[config.mk]
export PLATFORM = ihp-sg13g2
export DESIGN_NAME = vga_timing
export DESIGN_NICKNAME = d
export VERILOG_FILES = /design/src/rtl/vga_timing_pkg.sv /design/src/rtl/vga_timing_tick.sv /design/src/rtl/vga_timing.sv
export SDC_FILE = /design/constraint.sdc
export NUM_CORES = 1
export LEC_CHECK = 0
export BUFFER_PORTS_ARGS = -buffer_cell sg13g2_buf_1
export CAP_MARGIN = 0
export CELL_PAD_IN_SITES_DETAIL_PLACEMENT = 1
export CELL_PAD_IN_SITES_GLOBAL_PLACEMENT = 2
export CORE_UTILIZATION = 30
export DETAILED_ROUTE_END_ITERATION = 8
export PLACE_DENSITY = 0.76
export SLEW_MARGIN = 20
export SYNTH_ARGS = -nofsm -noshare
export SYNTH_HDL_FRONTEND = slang
export SYNTH_SLANG_ARGS = --single-unit
[constraint.sdc]
create_clock -name clock -period 1.75 [get_ports clock]
set_input_delay 0.0875 -clock clock [delete_from_list [all_inputs] [get_ports clock]]
set_output_delay 0.0875 -clock clock [all_outputs]
set_load 0.01 [all_outputs]
[src/rtl/vga_timing_pkg.sv]
// Shared VGA timing constants, phase encodings and phase-advance helper.
// Latency: n/a (package). Backpressure: n/a (free-running video timing).
// Contents: default 640x480@60 timing, H/V totals, counter width, phase_t, phase_step().
package vga_timing_pkg;

    localparam int CNT_W = 10;

    localparam int DEF_CLK_DIV  = 2;
    localparam int DEF_H_ACTIVE = 640;
    localparam int DEF_H_FP     = 16;
    localparam int DEF_H_SYNC   = 96;
    localparam int DEF_H_BP     = 48;
    localparam int DEF_V_ACTIVE = 480;
    localparam int DEF_V_FP     = 10;
    localparam int DEF_V_SYNC   = 2;
    localparam int DEF_V_BP     = 33;

    localparam int DEF_H_TOTAL = DEF_H_ACTIVE + DEF_H_FP + DEF_H_SYNC + DEF_H_BP;  // 800
    localparam int DEF_V_TOTAL = DEF_V_ACTIVE + DEF_V_FP + DEF_V_SYNC + DEF_V_BP;  // 525

    typedef enum logic [1:0] {
        PH_ACTIVE = 2'd0,
        PH_FRONT  = 2'd1,
        PH_SYNC   = 2'd2,
        PH_BACK   = 2'd3
    } phase_t;

    // Next phase given the value the axis counter is about to take.
    function automatic phase_t phase_step(
        input phase_t           cur,
        input logic [CNT_W-1:0] nxt,
        input logic [CNT_W-1:0] fp_start,
        input logic [CNT_W-1:0] sync_start,
        input logic [CNT_W-1:0] bp_start
    );
        phase_t r;
        r = cur;
        case (cur)
            PH_ACTIVE: if (nxt == fp_start)   r = PH_FRONT;
            PH_FRONT:  if (nxt == sync_start) r = PH_SYNC;
            PH_SYNC:   if (nxt == bp_start)   r = PH_BACK;
            PH_BACK:   if (nxt == '0)         r = PH_ACTIVE;
            default:                          r = PH_ACTIVE;
        endcase
        return r;
    endfunction

endpackage

[src/rtl/vga_timing_tick.sv]
// Pixel-rate divider: strobe every CLK_DIV clocks plus a registered copy for output.
// Latency: o_tick_en combinational from r_cnt; o_pixel_tick one clock after o_tick_en.
// Backpressure: none, free-running.
// Ports: clock, reset (async active-high), o_tick_en (internal advance strobe),
//        o_pixel_tick (registered pulse, aligned with the timing outputs).
module pixel_tick_gen #(
    parameter int CLK_DIV = 2
) (
    input  logic clock,
    input  logic reset,
    output logic o_tick_en,
    output logic o_pixel_tick
);

    localparam logic [3:0] DIV_LAST = 4'(CLK_DIV - 1);

    logic [3:0] r_cnt;

    // With CLK_DIV=1 r_cnt stays at 0 and the strobe is permanently high.
    assign o_tick_en = (r_cnt == DIV_LAST);

    always_ff @(posedge clock or posedge reset) begin
        if (reset) begin
            r_cnt        <= '0;
            o_pixel_tick <= 1'b0;
        end else begin
            r_cnt        <= o_tick_en ? 4'd0 : r_cnt + 4'd1;
            o_pixel_tick <= o_tick_en;
        end
    end

endmodule

[src/rtl/vga_timing.sv]
// VGA raster timing: h/v counters with per-axis phase FSMs, registered pixel/sync outputs.
// Latency: outputs describe the counter position sampled on the same edge that asserts pixel_tick.
// Backpressure: none, free-running; outputs hold between pixel ticks.
// Ports: clock, reset (async active-high); pixel_tick, pixel_x, pixel_y, video_active,
//        h_sync (pin), v_sync (logical), v_sync_pin (pin), frame_start.
module vga_timing
    import vga_timing_pkg::*;
#(
    parameter int CLK_DIV  = DEF_CLK_DIV,
    parameter int H_ACTIVE = DEF_H_ACTIVE,
    parameter int H_FP     = DEF_H_FP,
    parameter int H_SYNC   = DEF_H_SYNC,
    parameter int H_BP     = DEF_H_BP,
    parameter int V_ACTIVE = DEF_V_ACTIVE,
    parameter int V_FP     = DEF_V_FP,
    parameter int V_SYNC   = DEF_V_SYNC,
    parameter int V_BP     = DEF_V_BP,
    parameter bit SYNC_NEG = 1'b1
) (
    input  logic             clock,
    input  logic             reset,
    output logic             pixel_tick,
    output logic [CNT_W-1:0] pixel_x,
    output logic [CNT_W-1:0] pixel_y,
    output logic             video_active,
    output logic             h_sync,
    output logic             v_sync,
    output logic             v_sync_pin,
    output logic             frame_start
);

    localparam int H_TOTAL = H_ACTIVE + H_FP + H_SYNC + H_BP;
    localparam int V_TOTAL = V_ACTIVE + V_FP + V_SYNC + V_BP;

    localparam logic [CNT_W-1:0] H_LAST       = CNT_W'(H_TOTAL - 1);
    localparam logic [CNT_W-1:0] H_FP_START   = CNT_W'(H_ACTIVE);
    localparam logic [CNT_W-1:0] H_SYNC_START = CNT_W'(H_ACTIVE + H_FP);
    localparam logic [CNT_W-1:0] H_BP_START   = CNT_W'(H_ACTIVE + H_FP + H_SYNC);
    localparam logic [CNT_W-1:0] V_LAST       = CNT_W'(V_TOTAL - 1);
    localparam logic [CNT_W-1:0] V_FP_START   = CNT_W'(V_ACTIVE);
    localparam logic [CNT_W-1:0] V_SYNC_START = CNT_W'(V_ACTIVE + V_FP);
    localparam logic [CNT_W-1:0] V_BP_START   = CNT_W'(V_ACTIVE + V_FP + V_SYNC);

    generate
        if (H_TOTAL > 1023 || V_TOTAL > 1023) begin : g_bad_total
            $error("vga_timing: H_TOTAL or V_TOTAL does not fit the 10-bit counters");
        end
        if (CLK_DIV < 1 || CLK_DIV > 16) begin : g_bad_div
            $error("vga_timing: CLK_DIV must be within 1..16");
        end
        if (H_ACTIVE < 1 || H_FP < 1 || H_SYNC < 1 || H_BP < 1 ||
            V_ACTIVE < 1 || V_FP < 1 || V_SYNC < 1 || V_BP < 1) begin : g_bad_phase
            $error("vga_timing: every timing phase must be at least one unit long");
        end
    endgenerate

    logic             w_tick_en;
    logic             w_h_wrap;
    logic [CNT_W-1:0] w_h_count_nxt;
    logic [CNT_W-1:0] w_v_count_nxt;
    phase_t           w_h_phase_nxt;
    phase_t           w_v_phase_nxt;
    logic             w_active;

    logic [CNT_W-1:0] r_h_count;
    logic [CNT_W-1:0] r_v_count;
    phase_t           r_h_phase;
    phase_t           r_v_phase;

    logic [CNT_W-1:0] r_pixel_x;
    logic [CNT_W-1:0] r_pixel_y;
    logic             r_video_active;
    logic             r_h_sync_pin;
    logic             r_v_sync;
    logic             r_v_sync_pin;
    logic             r_frame_start;

    pixel_tick_gen #(
        .CLK_DIV (CLK_DIV)
    ) u_tick (
        .clock        (clock),
        .reset        (reset),
        .o_tick_en    (w_tick_en),
        .o_pixel_tick (pixel_tick)
    );

    // Next-state: counters and phases move together so the phase always
    // matches the counter value it sits beside.
    always_comb begin
        w_h_wrap      = (r_h_count == H_LAST);
        w_h_count_nxt = r_h_count;
        w_v_count_nxt = r_v_count;
        w_h_phase_nxt = r_h_phase;
        w_v_phase_nxt = r_v_phase;
        if (w_tick_en) begin
            w_h_count_nxt = w_h_wrap ? '0 : r_h_count + 10'd1;
            w_h_phase_nxt = phase_step(r_h_phase, w_h_count_nxt,
                                       H_FP_START, H_SYNC_START, H_BP_START);
            if (w_h_wrap) begin
                w_v_count_nxt = (r_v_count == V_LAST) ? '0 : r_v_count + 10'd1;
                w_v_phase_nxt = phase_step(r_v_phase, w_v_count_nxt,
                                           V_FP_START, V_SYNC_START, V_BP_START);
            end
        end
    end

    always_ff @(posedge clock or posedge reset) begin
        if (reset) begin
            r_h_count <= '0;
            r_v_count <= '0;
            r_h_phase <= PH_ACTIVE;
            r_v_phase <= PH_ACTIVE;
        end else begin
            r_h_count <= w_h_count_nxt;
            r_v_count <= w_v_count_nxt;
            r_h_phase <= w_h_phase_nxt;
            r_v_phase <= w_v_phase_nxt;
        end
    end

    assign w_active = (r_h_phase == PH_ACTIVE) && (r_v_phase == PH_ACTIVE);

    // All visible outputs load from the pre-advance state on the tick edge,
    // so they line up with the registered pixel_tick.
    always_ff @(posedge clock or posedge reset) begin
        if (reset) begin
            r_pixel_x      <= '0;
            r_pixel_y      <= '0;
            r_video_active <= 1'b0;
            r_h_sync_pin   <= SYNC_NEG;
            r_v_sync       <= 1'b0;
            r_v_sync_pin   <= SYNC_NEG;
            r_frame_start  <= 1'b0;
        end else begin
            r_frame_start <= w_tick_en && (r_h_count == '0) && (r_v_count == '0);
            if (w_tick_en) begin
                r_pixel_x      <= w_active ? r_h_count : '0;
                r_pixel_y      <= w_active ? r_v_count : '0;
                r_video_active <= w_active;
                r_h_sync_pin   <= (r_h_phase == PH_SYNC) ^ SYNC_NEG;
                r_v_sync       <= (r_v_phase == PH_SYNC);
                r_v_sync_pin   <= (r_v_phase == PH_SYNC) ^ SYNC_NEG;
            end
        end
    end

    assign pixel_x      = r_pixel_x;
    assign pixel_y      = r_pixel_y;
    assign video_active = r_video_active;
    assign h_sync       = r_h_sync_pin;
    assign v_sync       = r_v_sync;
    assign v_sync_pin   = r_v_sync_pin;
    assign frame_start  = r_frame_start;

endmodule
==> results of run 1 <==
-- worst paths after layout --
kind / start / to / slack [ns] / cells past startpoint
worst max-delay path: r_v_count[0] / r_v_phase[0] / 0.27 / 7
worst min-delay path: reset / r_h_count[6] / 0.16 / 2
worst max register to register: r_v_count[0] / r_v_phase[0] / 0.27 / 7
worst min register to register: u_tick.r_cnt[3] / u_tick.r_cnt[3] / 0.28 / 1
max in group asynchronous: reset / pixel_y[5] / 1.07 / 4
min in group clock: u_tick.r_cnt[3] / u_tick.r_cnt[3] / 0.28 / 1
-- critical path: stages, from the launching register on --
cell and delay [ns]:
dfrbpq_1 0.25, buf_1 0.13, nand2_1 0.12, nor2_1 0.28
xnor2_1 0.12, nor4_1 0.21, nand3_1 0.13, a22oi_1 0.10
-- through the flow --
stage	util [%]	std cells	instance area, um2
after CTS	33.8	325	5130
after global routing	33.8	325	5130
after global placement	32.9	314	4980
after floorplan	-	275	4740
after detailed placement	32.9	314	4980
final	33.8	325	5130
-- routing by layer --
metal / global-route usage (%) / vias up / wire (um)
Metal5: 0 / - / 0
Metal4: 0 / 0 / 31
Metal3: 7.74 / 12 / 3890
Metal2: 11.8 / 928 / 4640
Metal1: - / 1090 / -
-- where the power goes --
| part | switching (mW) | internal, mW |
|---|---|---|
| registers | 0 | 1.64 |
| logic | 0.0165 | 0.00342 |
| clock network | 0.262 | 0.193 |
| total | 0.278 | 1.84 |
-- Yosys cell counts --
| cell type | count | share of area (%) |
|---|---|---|
| nand2b_1 | 7 | 1.3 |
| nor3_1 | 6 | 1.1 |
| and3_1 | 5 | 1.3 |
| a21o_1 | 2 | 0.54 |
| and4_1 | 2 | 0.61 |
| a221oi_1 | 2 | 0.61 |
| o21ai_1 | 14 | 2.7 |
| nand2_1 | 24 | 3.7 |
| buf_2 | 6 | 1.1 |
| or4_1 | 1 | 0.31 |
| nand3_1 | 10 | 1.9 |
| nor2b_1 | 1 | 0.19 |
| xor2_1 | 3 | 0.92 |
| a21oi_1 | 9 | 1.7 |
| a22oi_1 | 22 | 5.0 |
| nor4_1 | 11 | 2.5 |
| and4_2 | 1 | 0.34 |
| nor2_2 | 1 | 0.23 |
| inv_1 | 33 | 3.8 |
| nand4_1 | 9 | 2.1 |
| buf_8 | 2 | 0.99 |
| nor2_1 | 17 | 2.6 |
| or2_1 | 4 | 0.76 |
| nor4_2 | 1 | 0.46 |
| xnor2_1 | 14 | 4.3 |
| and2_1 | 5 | 0.96 |
| dfrbpq_1 | 54 | 56 |
| mux2_1 | 3 | 1.1 |
| buf_1 | 6 | 0.92 |
-- sequential cells by signal, indices dropped and copies added, names as in the netlist --
signal	cells
u_tick.o_pixel_tick	1
r_v_count	10
r_v_phase	2
v_sync	1
frame_start	1
r_h_phase	2
pixel_y	10
v_sync_pin	1
video_active	1
u_tick.r_cnt	4
pixel_x	10
h_sync	1
r_h_count	10
-- cells by family (layout without fill, tap and decap cells) --
group                     after synthesis  after routing  share of synthesized area, %
muxes                                   3              3                          1.15
buffers and inverters                  47             97                          6.85
AOI/OAI and AO/OA                      49             49                          10.6
xor gates and xnor gates               17             17                          5.20
and+or+nand+nor                       105            105                          20.5
DFF                                    54             54                          55.8
-- cell type report --
cell class,count,area [um2]
Sequential cell,54,2650
Clock buffer,9,131
Multi-Input combinational cell,174,1770
Clock inverter,2,10.9
Fill cell,1082,10000
Timing Repair Buffer,53,385
Inverter,33,180
==> metrics.md, run 1 <==
| Metric | Value |
|---|---|
| Outcome | completed |
| Postcts setup bufs | 0 |
| Peak supply drop | ~12 mV |
| Crit path max fanout | 7 |
| RSZ-0062 raised after global routing | false |
| Max Cap Viol | 0 |
| Most common cell after layout, fill and taps aside | dfrbpq_1 |
| Root Driver | buf_4 |
| Routed Antenna Nets | 0 |
| Nets | approximately 330 |
| Die Width | 161 um |
| Gr ovfl total | 0 |
| CTS tree | done |
| Most frequent cells in the layout | 54 x dfrbpq_1, 53 x buf_1, 35 x inv_1 |
| WP data arrival | ~1.6 ns |
| Worst setup margin | approximately 0.27 ns |
| Count of pins over their slew limit | 0 |
| Vias in the first global route | roughly 2,200 |
| Max-fanout violation count | 0 |
| Fraction of layout instances using a drive strength above 1 | roughly 3.7% |
| Well Taps | 0 |
| Highest clock rate | between 600 and 700 MHz |
| Detailed placement HPWL | roughly 6600 um |
| Min cycle time layout | roughly 1.5 ns |
| Clock slew at reported path FFs | approximately 0.05 ns |
| Layout Skew | around 0.0086 ns |
| # IOs | 28 |
| Critical path data required time | approximately 1.9 ns |
| Drt first pass iters | 4 |
| Worst slew margin | 87.7% |
| Worst hold slack | approximately 0.16 ns |
| Area growth, synth to finish | 8.03% |
| Synth cell types | 29 |
| Worst Setup End Kind | flop |
| Initial DRC count | ~140 |
| Gpl congestion | between 0.4 and 0.5 |
| Clock Latency Late Sink | 0.24 ns |
| Initial antenna violation count | 0 |
| I/O Buffers | 27 |
| Critical path type | reg2reg |
| #FFs+latches synth | 54 |
| Cell count after synthesis | ~280 |
| Mapped Area | approximately 0.0047 mm2 |
| CTS sink cnt | 54 |
| Final-report setup violation count | 0 |
| Initial core utilization | a little under a third |
| Total wire length | 8570 um |
| Vias | ~2,000 |
| Clock buffer depth | 2 |
| CP startpoint kind | flop |
| Lkg Pwr | around 620 nW |
| Pre-CTS WS | between 0.2 and 0.3 ns |
| Core ar. | about 0.015 mm2 |
| Setup TNS | 0 ns |
| Largest net degree at the start of global routing | 9 |
| GRT Overall Usage | between 4 and 5% |
| Ys Warns | 1 |
| PwrDens | roughly 410 mW/mm2 |
| Inserted Clock Buffers | 9 |
| Min-Delay Path Class | in2async |
| Max H-tree Level | 3 |
| Worst-margin pin slew | slightly above 0.3 ns |
| Routed vias/inst | approximately 6.2 |
| Fin crit share | between 80% and 90% |
| Syn Nets | 277 |
| Antenna diodes | 0 |
| Fin. Hold Viols | 0 |
| Die H | approximately 160 um |
| Mean Syn Cell Area | 17.3 um2 |
| CTS Hold Bufs | 0 |
| Design Power | between 2 and 2.5 mW |
| Post-cts resize count | 0 |
| Global-route wire length before repair | approximately 14,000 um |
| DRC | 0 |
| WL/cell | ~26 um |
| Die footprint | 0.0258 mm2 |
| Sequential share of the synthesized area | between 50 and 60% |
| FP Rows | 32 |
Power figures use the tool's default switching activity.
==> run 2, diff against run 1 <==
==> constraint.sdc (replaced) <==
create_clock -name clock -period 1.5 [get_ports clock]
set_input_delay 0.075 -clock clock [delete_from_list [all_inputs] [get_ports clock]]
set_output_delay 0.075 -clock clock [all_outputs]
set_load 0.01 [all_outputs]
==> run 2 against run 1 <==
Compared with the run above:
- sequential share of layout area fell by 0.33 points
- maximum frequency up 6.8%
- largest power group unchanged
- count of clock-buffer cells in the layout is the same
- die area stayed put
- flip-flop and latch count unchanged
- highest routed layer unchanged
- via count increased by 4.0%
- setup slack got worse by 0.16 ns
- non-clock buffer count increased by 4
==> metrics.md, run 2 (synthesis results as in run 1) <==
| Metric | Value |
|---|---|
| Final-report setup violation count | 0 |
| CP startpoint kind | flop |
| Max-fanout violation count | 0 |
| Initial antenna violation count | 0 |
| Total wire length | 8910 um |
| Vias | roughly 2,100 |
| Post-layout util | 34.0% |
| DRC | 0 |
| Crit path max-delay family | simple AND/OR/NAND/NOR gates |
| I/O Buffers | 27 |
| Drt first pass iters | 4 |
| Crit-path cells | nand4_1, nor4_2, and2_1, buf_1, and3_1, a22oi_1 |
| Critical path's slowest cell | dfrbpq_1 |
| Die H | about 160 um |
| Max H-tree Level | 3 |
| Outcome | completed |
| CTS Hold Bufs | 0 |
| Root Driver | buf_4 |
| WP data arrival | around 1.5 ns |
| Count of pins over their slew limit | 0 |
| Storage cell area | 0.00265 mm2 |
| Min cycle time layout | ~1.4 ns |
| Routed vias/inst | roughly 6.4 |
| Layout Skew | ~0.0085 ns |
| Vias in the first global route | about 2,300 |
| Worst r2r src | r_h_count[0] |
| Fin. Hold Viols | 0 |
| Most common cell after layout, fill and taps aside | buf_1 |
| Layout fillers | 1,103 |
| WL/cell | 27.1 um |
| Nets | approximately 330 |
| WP buf/inv | 1 |
| Postcts setup bufs | 0 |
| Clock slew at reported path FFs | about 0.06 ns |
| Worst slew margin | between 80% and 90% |
| Min-Delay Path Class | in2async |
| Gpl congestion | approximately 0.46 |
| Initial core utilization | 31.3% |
| Die Width | 161 um |
| RSZ-0062 raised after global routing | false |
| Critical path type | reg2reg |
| Multi-input gate area | about 0.0018 mm2 |
| Antenna diodes | 0 |
| FP Rows | 32 |
| CTS tree | done |
| Reg2Reg Setup Slack | about 0.11 ns |
| Fraction of layout instances using a drive strength above 1 | under 10% |
| Fin crit share | 92.6% |
| Lkg Pwr | 610 nW |
| Most frequent cells in the layout | 55 x buf_1, 54 x dfrbpq_1, 35 x inv_1 |
| Setup TNS | 0 ns |
| Inserted Clock Buffers | 9 |
| Well Taps | 0 |
| Largest net degree at the start of global routing | 9 |
| Post-cts resize count | 0 |
| Worst hold slack | roughly 0.15 ns |
| Routed Antenna Nets | 0 |
| Clock buffer depth | 2 |
| Crit path max fanout | 7 |
| Max Cap Viol | 0 |
| # IOs | 28 |
| Global-route wire length before repair | around 15,000 um |
| PwrDens | ~480 mW/mm2 |
| Highest clock rate | between 700 and 800 MHz |
| CTS sink cnt | 54 |
| Gr ovfl total | 0 |
| Slowest stage delay, CP | between 0.2 and 0.3 ns |
| Worst-margin pin slew | between 0.2 and 0.3 ns |
| Detailed placement HPWL | 6890 um |
| Die footprint | around 0.026 mm2 |
| Worst Setup End Kind | flop |
| GRT Overall Usage | roughly 4.9% |
| Initial DRC count | between 100 and 150 |
| Core ar. | 0.0152 mm2 |
| Area growth, synth to finish | 8.72% |
| Peak supply drop | ~5.8 mV |
| Clock Latency Late Sink | ~0.23 ns |
| Critical path data required time | 1.60 ns |
| Worst setup startpoint | r_h_count[0] |
==> run 2: changes by cell type in the layout (fill, tap and decap cells not counted), sizes merged <==
cell	previous run	this run
buf	62	66
==> run 2: worst reg2reg max path: stages, from the launching register on <==
cell and delay (ns):
dfrbpq_1 0.27, nand4_1 0.16, nor4_2 0.21, and2_1 0.22, buf_1 0.17, and3_1 0.17, a22oi_1 0.06
==> run 2: final timing paths <==
path | to | cells after the start
max in group asynchronous | r_v_count[5] | 4
setup reg to reg | r_v_phase[0] | 6
hold reg to reg | v_sync | 2
min in group clock | v_sync | 2
setup / recovery | r_v_phase[0] | 6
hold / removal | pixel_x[5] | 2
==> run 2: stage by stage <==
step           area [um2]  cells  worst slack, ns  total power [mW]
3_5_place_dp         5020    318            0.150              1.96
3_3_place_gp         5020    318            0.185              1.96
5_1_grt              5160    329          0.00511              2.54
4_1_cts              5160    329            0.123              2.49
6_report             5160    329            0.111              2.47
2_1_floorplan        4740    275            0.217              1.95
==> run 2: final cells by class <==
class	instances	area share (%)
Clock buffer	9	2.53
Sequential cell	54	51.3
Timing Repair Buffer	57	8.09
Multi-Input combinational cell	174	34.4
Clock inverter	2	0.211
Inverter	33	3.48
==> run 2: where the power goes <==
group	switching (mW)	total, mW	internal, mW
Sequential	0	1.91	1.91
Clock	0.310	0.536	0.226
Combinational	0.0195	0.0238	0.00430
Total	0.329	2.47	2.14
==> run 2: layer usage <==
metal	track usage [%]	up-vias	wire length (um)
Metal4	0.0175	0	171
Metal1	-	1096	-
Metal2	12.4	990	4610
Metal5	0	-	0
Metal3	7.86	26	4130
==> run 3, diff against run 2 <==
--- a/config.mk
+++ b/config.mk
@@ -7,11 +7,9 @@
 export LEC_CHECK = 0
 export BUFFER_PORTS_ARGS = -buffer_cell sg13g2_buf_1
 export CAP_MARGIN = 0
-export CELL_PAD_IN_SITES_DETAIL_PLACEMENT = 1
-export CELL_PAD_IN_SITES_GLOBAL_PLACEMENT = 2
 export CORE_UTILIZATION = 30
 export DETAILED_ROUTE_END_ITERATION = 8
-export PLACE_DENSITY = 0.76
+export PLACE_DENSITY = 0.59
 export SLEW_MARGIN = 20
 export SYNTH_ARGS = -nofsm -noshare
 export SYNTH_HDL_FRONTEND = slang
==> constraint.sdc (replaced) <==
create_clock -name clock -period 1.5 [get_ports clock]
set_input_delay 0.075 -clock clock [delete_from_list [all_inputs] [get_ports clock]]
set_output_delay 0.075 -clock clock [all_outputs]
set_load 0.05 [all_outputs]
==> run 3 against run 2 <==
Compared with the run above:
- wire length down 7.5%
- largest power group unchanged
- highest routed layer unchanged
- flip-flop and latch count unchanged
- clock skew down 0.0018 ns
- cell area up 0.70%
- utilization up 0.24 points
- sequential share of layout area down 0.36 points
==> metrics.md, run 3 (synthesis results as in run 1) <==
| Metric | Value |
|---|---|
| Largest net degree at the start of global routing | 9 |
| Worst setup margin | between 0.1 and 0.15 ns |
| Core ar. | 0.0152 mm2 |
| WL/cell | roughly 25 um |
| Most common cell after layout, fill and taps aside | buf_1 |
| RSZ-0062 raised after global routing | false |
| Peak supply drop | slightly below 5 mV |
| Min-Delay Path Class | in2async |
| Global-route wire length before repair | 13,600 um |
| Worst-margin pin slew | between 0.2 and 0.3 ns |
| Clock buffer depth | 2 |
| Root Driver | buf_4 |
| Drt first pass iters | 4 |
| Layout Skew | between 0.006 and 0.007 ns |
| DR WL Metal3 | about 3800 um |
| Routed wl Metal4 | ~130 um |
| Worst Setup End Kind | flop |
| Routed Antenna Nets | 0 |
| Initial core utilization | 31.3% |
| CTS tree | done |
| Crit path max-delay family | simple AND/OR/NAND/NOR gates |
| Reg2Reg Setup Slack | about 0.14 ns |
| Vias in the first global route | 2,178 |
| I/O Buffers | 27 |
| Vias | between 2,000 and 2,500 |
| Initial DRC count | between 100 and 150 |
| PwrDens | between 400 and 500 mW/mm2 |
| Fraction of layout instances using a drive strength above 1 | 3.90% |
| Die footprint | approximately 0.026 mm2 |
| Post-layout util | around a third |
| Pre-CTS WS | around 0.15 ns |
| Area growth, synth to finish | 9.48% |
| Count of pins over their slew limit | 0 |
| Max-fanout violation count | 0 |
| Highest clock rate | approximately 740 MHz |
| WP buf/inv | 1 |
| DRC | 0 |
| Storage cell area | approximately 0.0026 mm2 |
| Setup TNS | 0 ns |
| Worst slew margin | roughly 90% |
| WP data arrival | between 1 and 1.5 ns |
| Internal power | between 2 and 2.5 mW |
| Final-report setup violation count | 0 |
| Comb power frac | under 10% |
| Outcome | completed |
| CTS sink cnt | 54 |
| Inserted Clock Buffers | 9 |
| Total wire length | approximately 8000 um |
| NetSw | ~0.32 mW |
| Crit path max fanout | 8 |
| Detailed placement HPWL | about 6400 um |
| Gpl congestion | 0.475 |
| Clock slew at reported path FFs | 0.05 ns |
| Critical path's slowest cell | dfrbpq_1 |
| Wl on Metal2 | about 4400 um |
| Min cycle time layout | about 1.4 ns |
| Slowest stage delay, CP | ~0.26 ns |
| GRT Overall Usage | roughly 4.6% |
| FP Rows | 32 |
| Routed vias/inst | between 6 and 7 |
| Fin crit share | 90.6% |
| Gr ovfl total | 0 |
| Clock power frac | a little over a fifth |
| Die Width | 161 um |
| Sequential Power Share | a little under 80% |
| Max H-tree Level | 3 |
| Fraction of power spent switching nets | 13.0% |
| Critical path type | reg2reg |
| # IOs | 28 |
| Well Taps | 0 |
| Antenna diodes | 0 |
| Multi-input gate area | between 0.0015 and 0.002 mm2 |
| CP startpoint kind | flop |
| Most used cell, CP | nor4_1 |
| Max Cap Viol | 0 |
| Initial antenna violation count | 0 |
| Layout fillers | between 1,000 and 1,500 |
| CTS Hold Bufs | 0 |
| Nets | approximately 340 |
| Critical path data required time | 1.61 ns |
| Worst setup startpoint | r_v_count[3] |
| Lkg Pwr | approximately 630 nW |
| Die H | 161 um |
| Most frequent cells in the layout | 61 x buf_1, 54 x dfrbpq_1, 35 x inv_1 |
| Crit-path cells | buf_1, and2_1, and4_2, nor4_1, nor4_1, nand3_1, a22oi_1 |
| Fin. Hold Viols | 0 |
| Worst r2r src | r_v_count[3] |
| Clock Latency Late Sink | about 0.24 ns |
## run 3: path summary, 6_finish.rpt
| path | endpoint | cells past startpoint |
|---|---|---|
| min reg2reg | u_tick.r_cnt[3] | 1 |
| min | r_v_count[4] | 3 |
| max reg2reg | r_v_phase[0] | 7 |
| min in group clock | u_tick.r_cnt[3] | 1 |
| max in group asynchronous | pixel_x[8] | 4 |
| max | r_v_phase[0] | 7 |
## run 3: cell type report
type,instances,area share (%)
Clock buffer,9,2.51
Multi-Input combinational cell,174,34.4
Clock inverter,2,0.210
Inverter,33,3.46
Timing Repair Buffer,61,8.52
Sequential cell,54,50.9
## run 3: stage by stage
step	cells	hold slack [ns]	cell area, um2	power [mW]
after floorplan	275	0.258	4740	1.95
after global placement	322	0.269	5040	1.96
after detailed placement	322	0.271	5040	1.96
after CTS	333	0.237	5180	2.49
after global routing	333	0.256	5190	2.54
final	333	0.244	5190	2.46
## run 3: worst reg2reg max path: stages (launching register included)
cell and delay [ns]:
dfrbpq_1 0.26, buf_1 0.16, and2_1 0.11, and4_2 0.21
nor4_1 0.09, nor4_1 0.17, nand3_1 0.12, a22oi_1 0.10
## run 3: layer usage
metal   vias to the layer above  track usage, %  share of wire (%)
Metal1                     1113               -                  -
Metal2                      967            11.8                 53
Metal3                       33            7.34                 46
Metal4                        0               0                1.5
Metal5                        -               0                  0
## run 3: timing repair
item                       CTS  global route
setup buffers                0             0
setup endpoints to repair    0             1
gates resized for setup      0             1
## run 3: power groups by stage
stage / clock (mW) / sequential [mW] / combinational, mW
floorplan: 0 / 1.94 / 0.0133
global placement: 0 / 1.94 / 0.0255
detailed placement: 0 / 1.94 / 0.0260
CTS: 0.550 / 1.91 / 0.0259
global route: 0.604 / 1.91 / 0.0288
finish: 0.525 / 1.91 / 0.0251
